--- config.mk ---
export PLATFORM = asap7
export DESIGN_NAME = flash_arbiter
export DESIGN_NICKNAME = d
export VERILOG_FILES = /design/src/rtl/flash_pkg.sv /design/src/rtl/flash_arbiter.sv
export SDC_FILE = /design/constraint.sdc
export NUM_CORES = 1
export LEC_CHECK = 0
export ABC_AREA = 1
export BUFFER_PORTS_ARGS = -buffer_cell BUFx4_ASAP7_75t_R
export CELL_PAD_IN_SITES_DETAIL_PLACEMENT = 0
export CELL_PAD_IN_SITES_GLOBAL_PLACEMENT = 2
export CORE_ASPECT_RATIO = 0.9
export CORE_MARGIN = 1
export CORE_UTILIZATION = 19
export CORNER = BC
export CTS_CLUSTER_DIAMETER = 30
export DETAILED_ROUTE_END_ITERATION = 12
export PLACE_DENSITY_LB_ADDON = 0.12
export SLEW_MARGIN = 15
export SYNTH_ARGS = -nofsm -noshare
export SYNTH_HDL_FRONTEND = slang
export SYNTH_SLANG_ARGS = --single-unit
--- constraint.sdc ---
# times in ps, capacitances in fF
create_clock -name clock -period 152 [get_ports clock]
set_input_delay 22.8 -clock clock [delete_from_list [all_inputs] [get_ports clock]]
set_output_delay 22.8 -clock clock [all_outputs]
set_load 2 [all_outputs]
--- src/rtl/flash_pkg.sv ---
// Shared types and constants for the flash read arbiter.
// Holds the arbiter state encoding, default flash address width and game image base.
// No logic; imported by the arbiter and its testbench.
package flash_pkg;

    localparam int FLASH_ADDR_W = 24;
    localparam logic [FLASH_ADDR_W-1:0] FLASH_GAME_BASE = 24'h400000;

    typedef enum logic [1:0] {
        ST_IDLE   = 2'd0,
        ST_XFER   = 2'd1,
        ST_SWITCH = 2'd2
    } flash_state_t;

endpackage

--- src/rtl/flash_arbiter.sv ---
// Two-requester round-robin arbiter in front of a single-byte flash read port.
// Latency: grant one cycle after request; ready pulses combinationally with mem_ready.
// Backpressure: requesters hold valid until their ready; one idle cycle per owner switch.
// Optional FLASH_ARB_STATS_EN adds 32-bit per-requester grant counters.
module flash_arbiter
    import flash_pkg::*;
#(
    parameter int ADDR_W    = FLASH_ADDR_W,
    parameter int MAX_BURST = 256
) (
    input  logic              clock,
    input  logic              reset,
    input  logic              r0_valid,
    input  logic [ADDR_W-1:0] r0_addr,
    output logic              r0_ready,
    input  logic              r1_valid,
    input  logic [ADDR_W-1:0] r1_addr,
    output logic              r1_ready,
    output logic [7:0]        rdata,
    output logic              mem_valid,
    output logic [ADDR_W-1:0] mem_addr,
    input  logic              mem_ready,
    input  logic [7:0]        mem_rdata,
    output logic              owner
`ifdef FLASH_ARB_STATS_EN
    ,
    output logic [31:0]       grants0,
    output logic [31:0]       grants1
`endif
);

    localparam logic [15:0] LP_MAX_BURST = 16'(MAX_BURST);

    flash_state_t r_state;
    flash_state_t w_state_nxt;
    logic         r_owner;
    logic         w_owner_nxt;
    logic [15:0]  r_burst;
    logic [15:0]  w_burst_nxt;
    logic [15:0]  w_burst_inc;
    logic         w_own_vld;
    logic         w_oth_vld;
    logic         w_done;

    // The flash request is a pure function of registered state; only the address follows the live input.
    assign mem_valid = (r_state == ST_XFER);
    assign mem_addr  = r_owner ? r1_addr : r0_addr;
    assign rdata     = mem_rdata;
    assign owner     = r_owner;

    assign w_own_vld   = r_owner ? r1_valid : r0_valid;
    assign w_oth_vld   = r_owner ? r0_valid : r1_valid;
    assign w_done      = (r_state == ST_XFER) && mem_ready;
    assign w_burst_inc = (r_burst >= LP_MAX_BURST) ? LP_MAX_BURST : r_burst + 16'd1;

    // A completed byte is handed only to the owner, and only if it is still asking (dropped requests lose the byte).
    assign r0_ready = w_done && !r_owner && r0_valid && !reset;
    assign r1_ready = w_done &&  r_owner && r1_valid && !reset;

    // Next-state, owner and burst-count decisions.
    always_comb begin
        w_state_nxt = r_state;
        w_owner_nxt = r_owner;
        w_burst_nxt = r_burst;
        case (r_state)
            ST_IDLE: begin
                w_burst_nxt = '0;
                if (r0_valid && r1_valid) begin
                    // Tie goes to whoever did not hold the port last.
                    w_owner_nxt = ~r_owner;
                    w_state_nxt = ST_XFER;
                end else if (r0_valid) begin
                    w_owner_nxt = 1'b0;
                    w_state_nxt = ST_XFER;
                end else if (r1_valid) begin
                    w_owner_nxt = 1'b1;
                    w_state_nxt = ST_XFER;
                end
            end
            ST_XFER: begin
                if (mem_ready) begin
                    w_burst_nxt = w_burst_inc;
                    // Burst limit only matters when someone else is waiting.
                    if (w_oth_vld && (w_burst_inc == LP_MAX_BURST)) begin
                        w_state_nxt = ST_SWITCH;
                    end else if (w_own_vld) begin
                        w_state_nxt = ST_XFER;
                    end else if (w_oth_vld) begin
                        w_state_nxt = ST_SWITCH;
                    end else begin
                        w_state_nxt = ST_IDLE;
                        w_burst_nxt = '0;
                    end
                end
            end
            ST_SWITCH: begin
                w_owner_nxt = ~r_owner;
                w_burst_nxt = '0;
                // The incoming owner is the "other" side relative to the current r_owner.
                w_state_nxt = w_oth_vld ? ST_XFER : ST_IDLE;
            end
            default: begin
                w_state_nxt = ST_IDLE;
                w_burst_nxt = '0;
            end
        endcase
    end

    // State, owner and burst registers; owner resets to 1 so requester 0 wins the first tie.
    always_ff @(posedge clock) begin
        if (reset) begin
            r_state <= ST_IDLE;
            r_owner <= 1'b1;
            r_burst <= '0;
        end else begin
            r_state <= w_state_nxt;
            r_owner <= w_owner_nxt;
            r_burst <= w_burst_nxt;
        end
    end

`ifdef FLASH_ARB_STATS_EN
    logic [31:0] r_grants0;
    logic [31:0] r_grants1;

    // Wrapping per-requester counts of delivered bytes.
    always_ff @(posedge clock) begin
        if (reset) begin
            r_grants0 <= '0;
            r_grants1 <= '0;
        end else begin
            if (r0_ready) r_grants0 <= r_grants0 + 32'd1;
            if (r1_ready) r_grants1 <= r_grants1 + 32'd1;
        end
    end

    assign grants0 = r_grants0;
    assign grants1 = r_grants1;
`endif

endmodule

==> summary.json, run 1 <==
{
  "clock_tree": {
    "h-tree-depth": 1,
    "clock_tree.buffer_depth": 2,
    "clock_sinks": 12,
    "path_clk_slew_ps": 18,
    "postCtsHoldBufs": 0,
    "cts_made_buffers": 3,
    "worst_skew_pair.late_latency_ps": 31,
    "ctsRootBufferMaster": "BUFx2",
    "tritoncts_clock_tree": "built"
  },
  "setup_path": {
    "critical_path_arrival_ps": 158,
    "critical_path_peak_fanout": 7,
    "start_kind": "register",
    "critical_path_class": "register to primary output",
    "worst_setup_path_end_kind": "primary output",
    "critPathRequiredTime_ps": 129
  },
  "flow_run": {
    "timing.max_cap.violations": 0
  },
  "yosys": {
    "ys_warn_count": 1,
    "avgSynthCellArea_sq_um": 0.105,
    "yosysTopAreaCellShare": 0.212,
    "seq_area_frac_synth": 0.212,
    "ys_ff_latch": 12,
    "yosys.area.top_type": "DFFHQNx1",
    "synth_area_leaders": "DFFHQNx1 (21%), AO21x1 (16%), AND2x2 (14%), NAND2x1 (7.9%), BUFx2 (5.7%)",
    "syn_inst": 157,
    "postSynthNetCount": 218,
    "synth.cell_area_sq_um": 16.5,
    "synth_cell_types": 24
  },
  "drt": {
    "post-route-drc-count": 0,
    "drt-total-wl_microns": 511,
    "drt_pre_antenna_iters": 2,
    "post_drt_antenna_nets": 0,
    "dr.first_iter.drc_count": 17,
    "routed_via_density": 5.26,
    "via_count": 1632,
    "drt-wirelength-per-cell_microns": 1.65
  },
  "global_routing": {
    "vias_in_the_first_global_route": 1607,
    "global_route_wire_length_before_repair_microns": 799,
    "pin_count_of_the_biggest_net_entering_global_routing": 16,
    "grtUsageTotal": 0.0485,
    "grt_remaining_overflow": 0
  },
  "timing": {
    "max_freq_ghz": 5.52,
    "postLayoutSetupSlackWorst_ps": -29.0,
    "grt_setup_unrepaired": "yes",
    "timing.final.max_slew_violations": 0,
    "remaining_max_slew_budget_at_the_tightest_pin": 0.892,
    "fin_clk_skew_ps": 2.03,
    "final-hold-violation-count": 0,
    "fin_hold_ws_ps": 1.83,
    "ratio_of_final_minimum_period_to_clock_period": 1.19,
    "worst_pin_slew_ps": 34.6,
    "finalSetupViolCount": 27,
    "post-route-min-period_ps": 181
  },
  "floorplan": {
    "std_cell_rows": 32,
    "top_level_ports": 97,
    "initial_utilization": 0.196,
    "coreArea_sq_um": 84.4,
    "die_w_microns": 11.8,
    "die-area_sq_um": 128,
    "dieHeight_microns": 10.9
  },
  "placed_design": {
    "place.detailed.hpwl_microns": 429,
    "placed_inst_area_sq_um": 26.8,
    "gp_congestion": 0.509,
    "dpl.cell_count": 301,
    "port_buffers": 80
  },
  "power": {
    "static-leakage-power_nw": 18.7,
    "finalPower_w": 0.000550,
    "vdd_drop_max_v": 0.00311,
    "power-per-cell-area_mw_per_mm2": 19900
  },
  "finish": {
    "fin_area_sq_um": 27.7,
    "area.growth.synth_to_final_pct": 67.6,
    "layoutNonFillerInstCount": 310,
    "count_of_antenna_diodes_in_the_layout": 0,
    "fin_nets": 308,
    "drive_gt1_frac": 0.593
  },
  "status": {
    "run_status": "finished, violations left",
    "violations": "negative setup slack"
  },
  "min_path": {
    "class_of_the_tightest_hold_or_removal_check": "primary input to register"
  }
}
-- layer usage --
layer  vias to the layer above  GRT usage  wire length [microns]
M1                         686          -                      -
M6                           0          0                      0
M7                           -          0                      0
M2                         793      0.115                    208
M4                          49     0.0209                     74
M3                         104     0.0832                    194
M5                           0     0.0197                     33
-- critical path, stage by stage (launching register included) --
cell and delay (ps):
DFFHQNx2 53, BUFx3 23, AND2x2 17, AO21x1 15, BUFx4 19
-- flip-flops by register name, summed over array words and instances, names as in the netlist --
register,count
r_burst,9
r_state,2
owner,1
-- cell usage after synthesis --
cell type  count
BUFx2         13
INVx1         12
BUFx3          1
AOI22x1        4
OAI21x1        4
AND3x1         7
NOR2x2         2
NAND2x1       15
AOI21x1        5
DFFHQNx1      12
NOR2x1         9
NOR3x1         1
AO21x1        31
INVx4          1
OR4x1          1
AND3x4         1
AND2x2        27
AND4x1         1
OA21x2         4
NAND3x1        1
INVx2          2
BUFx6f         1
OA211x2        1
XNOR2x2        1
-- kinds of logic (layout without fill, tap and decap cells) --
| group | Yosys count | in the layout | share of synthesized area |
|---|---|---|---|
| simple gates | 65 | 65 | 0.369 |
| compound gates | 49 | 49 | 0.295 |
| buf+inv | 30 | 119 | 0.116 |
| flops | 12 | 12 | 0.212 |
| xor+xnor | 1 | 1 | 0.00970 |
-- per-stage QoR --
stage	worst slack (ps)	utilization	TNS (ps)
after floorplan	-0.479	-	-0.479
after global placement	4.74	0.318	0
after detailed placement	2.37	0.318	0
after CTS	-29.8	0.328	-744
after global routing	-34.5	0.328	-855
final	-29.0	0.328	-720
-- repair_timing --
item,4_1_cts,5_1_grt
setup buffers,4,0
endpoints found under the setup margin,27,29
endpoints found under the hold margin,0,0
resized for setup,5,2
cloned,1,0
-- power breakdown --
part | internal (W) | switching [W] | leakage [nW]
combinational | 0.000199 | 0.000131 | 16.4
clock | 0.0000424 | 0.0000454 | 0.217
sequential | 0.000127 | 0.00000599 | 2.01
total | 0.000368 | 0.000182 | 18.7
-- cell type report --
| cell class | instances | area [sq um] |
|---|---|---|
| clock buffers | 4 | 0.335 |
| repair buffers | 100 | 10.1 |
| well taps | 64 | 1.87 |
| multi-input cells | 115 | 11.1 |
| flip-flops and latches | 12 | 3.53 |
| inverters | 15 | 0.729 |
| fillers | 440 | 56.7 |
-- layout by cell type, fill, tap and decap left out, drive strengths merged, types with 4 or more instances in the layout --
cell and instances:
NOR2 11, DFFHQN 12, BUF 104, NAND2 15, INV 15, OAI21 4, AND3 8, AOI22 4
AO21 31, OA21 4, AOI21 5, AND2 27
-- worst paths after layout --
path	startpoint	end	slack [ps]	cells past startpoint
setup / recovery	owner	mem_addr[17]	-29	4
hold / removal	reset	r_state[0]	2	2
setup reg to reg	r_state[0]	r_burst[6]	4	6
hold reg to reg	r_burst[7]	r_burst[7]	38	1
Power figures use the tool's default switching activity.
==> inputs of run 2 (changes only) <==
--- a/config.mk
+++ b/config.mk
@@ -9,11 +9,12 @@
 export BUFFER_PORTS_ARGS = -buffer_cell BUFx4_ASAP7_75t_R
 export CELL_PAD_IN_SITES_DETAIL_PLACEMENT = 0
 export CELL_PAD_IN_SITES_GLOBAL_PLACEMENT = 2
-export CORE_ASPECT_RATIO = 0.9
+export CORE_ASPECT_RATIO = 0.5
 export CORE_MARGIN = 1
-export CORE_UTILIZATION = 19
+export CORE_UTILIZATION = 22
 export CORNER = BC
 export CTS_CLUSTER_DIAMETER = 30
+export CTS_CLUSTER_SIZE = 25
 export DETAILED_ROUTE_END_ITERATION = 12
 export PLACE_DENSITY_LB_ADDON = 0.12
 export SLEW_MARGIN = 15
==> constraint.sdc (replaced) <==
# times in ps, capacitances in fF
create_clock -name clock -period 169 [get_ports clock]
set_input_delay 25.35 -clock clock [delete_from_list [all_inputs] [get_ports clock]]
set_output_delay 25.35 -clock clock [all_outputs]
set_load 2 [all_outputs]
==> run 2 against run 1 <==
Effect of this change: the flow still finishes with violations (negative setup slack); sequential cell count is the same; sequential share of layout area is essentially flat; register-to-register slack lost 9 ps; hold slack gained 9.6 ps; via count shrank 0.86%; clock power grew 8.4%; global-route usage grew 0.31 points; non-clock buffer count shrank 6; first-iteration DRC count shrank 53%; combinational power shrank 8.2%; final area shrank 0.16%; clock skew shrank 0.70 ps; critical path type unchanged; critical endpoint is now mem_addr[23].
==> summary.json, run 2 (synthesis results as in run 1) <==
{
  "status": {
    "run_status": "finished, violations left",
    "violations": "negative setup slack"
  },
  "setup_path": {
    "ff2ff_path_depth": 8,
    "r2r-start": "owner",
    "critical_path_arrival_ps": 160,
    "worst_setup_path_end_kind": "primary output",
    "start_kind": "register",
    "reg2reg_slack_ps": -5,
    "critPathRequiredTime_ps": 144,
    "timing.rr.end": "r_state[0]",
    "critical_path_peak_fanout": 7,
    "critical_path_class": "register to primary output"
  },
  "power": {
    "p_comb_frac": 0.584,
    "static-leakage-power_nw": 19.4,
    "vdd_drop_max_v": 0.00574,
    "finalPower_w": 0.000519,
    "switching_power_w": 0.000166,
    "p_sw_frac": 0.320,
    "power-per-cell-area_mw_per_mm2": 18700,
    "clk_pwr_share": 0.184,
    "power.internal_w": 0.000353,
    "p_seq_frac": 0.232
  },
  "global_routing": {
    "vias_in_the_first_global_route": 1542,
    "grt_remaining_overflow": 0,
    "grtUsageTotal": 0.0515,
    "pin_count_of_the_biggest_net_entering_global_routing": 22,
    "global_route_wire_length_before_repair_microns": 762
  },
  "placed_design": {
    "port_buffers": 80,
    "dpl.cell_count": 272,
    "place.detailed.hpwl_microns": 388,
    "gp_congestion": 0.542,
    "dpl_worst_slack_ps": 15.0
  },
  "timing": {
    "grt_setup_unrepaired": "yes",
    "fin_hold_ws_ps": 11.5,
    "ratio_of_final_minimum_period_to_clock_period": 1.10,
    "max_freq_ghz": 5.39,
    "remaining_max_slew_budget_at_the_tightest_pin": 0.887,
    "timing.final.max_slew_violations": 0,
    "postLayoutSetupSlackWorst_ps": -16.5,
    "worst_pin_slew_ps": 36.3,
    "final-hold-violation-count": 0,
    "setup-tns-final_ps": -374,
    "post-route-min-period_ps": 185,
    "finalSetupViolCount": 27,
    "fin_clk_skew_ps": 1.33
  },
  "clock_tree": {
    "cts_made_buffers": 3,
    "clock_sinks": 12,
    "worst_skew_pair.late_latency_ps": 36,
    "h-tree-depth": 1,
    "clock_tree.buffer_depth": 2,
    "ctsRootBufferMaster": "BUFx4",
    "tritoncts_clock_tree": "built",
    "path_clk_slew_ps": 13
  },
  "finish": {
    "drive_gt1_frac": 0.579,
    "layout.cells.most_common_list": "BUFx4 (68), AO21x1 (31), BUFx4f (16)",
    "fin_nets": 302,
    "final_common_cell": "BUFx4",
    "top_register": "r_burst",
    "count_of_antenna_diodes_in_the_layout": 0,
    "largest_register_ff_count": 9,
    "layoutNonFillerInstCount": 284,
    "area.growth.synth_to_final_pct": 67.4
  },
  "min_path": {
    "worst_hold_end": "r_burst[6]",
    "timing.hold.worst.start": "mem_ready",
    "worst_hold_path.num_cells": 2,
    "class_of_the_tightest_hold_or_removal_check": "primary input to register"
  },
  "floorplan": {
    "top_level_ports": 97,
    "initial_utilization": 0.228,
    "dieHeight_microns": 8.13,
    "die-area_sq_um": 116,
    "coreArea_sq_um": 72.5,
    "die_w_microns": 14.3,
    "std_cell_rows": 22
  },
  "flow_run": {
    "timing.max_cap.violations": 0
  },
  "drt": {
    "dr.first_iter.drc_count": 8,
    "routed_via_density": 5.70,
    "maxUsedRoutingLayer": "M5",
    "wl_m3_microns": 185,
    "via_count": 1618,
    "post-route-drc-count": 0,
    "m4_wirelength_microns": 53,
    "drt_pre_antenna_iters": 2,
    "drt-total-wl_microns": 481,
    "post_drt_antenna_nets": 0,
    "drt-wirelength-per-cell_microns": 1.69,
    "routed_length_on_m2_microns": 219
  }
}
==> run 2: per-layer routing <==
layer  track usage  vias to the layer above
M7               0                        -
M6               0                        0
M5          0.0165                        0
M4          0.0229                       45
M3          0.0894                      107
M2           0.123                      792
M1               -                      674
==> run 2: area by class of cell <==
class / instances / area, sq um
Sequential cell: 12 / 3.53
Fill cell: 373 / 44.8
Clock buffer: 4 / 0.423
Multi-Input combinational cell: 115 / 11.9
Timing Repair Buffer: 94 / 9.83
Tap cell: 44 / 1.28
Inverter: 15 / 0.729
==> run 2: critical path, cell delays in order (launching register included) <==
cell	delay, ps
DFFHQNx2	53
BUFx6f	21
AND2x2	16
AO21x1	15
BUFx4	19
==> run 2: stage by stage <==
step | utilization | cell area (sq um)
5_1_grt | 0.382 | 27.7
3_5_place_dp | 0.350 | 25.4
2_1_floorplan | - | 16.5
3_3_place_gp | 0.350 | 25.4
4_1_cts | 0.369 | 26.8
6_report | 0.382 | 27.7
==> run 2: power groups by stage <==
stage	Sequential, W	Combinational, W	Clock [W]
5_1_grt	0.000121	0.000315	0.000103
6_report	0.000120	0.000303	0.0000952
3_5_place_dp	0.000123	0.000272	0
2_1_floorplan	0.000125	0.000156	0
3_3_place_gp	0.000123	0.000274	0
4_1_cts	0.000120	0.000290	0.0000978
==> run 2: worst max-delay path by stage <==
stage / from / end / slack (ps) / depth (start not counted)
floorplan: r_state[0] / r_burst[8] / 12 / 5
global placement: r_state[0] / r0_ready / 17 / 4
detailed placement: r_state[0] / r0_ready / 15 / 4
CTS: owner / mem_addr[10] / -18 / 4
global route: owner / mem_addr[15] / -21 / 4
finish: owner / mem_addr[23] / -16 / 4
==> run 2: repair_timing <==
item                       4_1_cts  5_1_grt
pin swaps                        0       13
setup endpoints to repair       26       26
hold endpoints to repair         1        0
hold buffers                     1        0
gates cloned                     2        0
setup buffers                    4        1
gates resized for setup         15       23
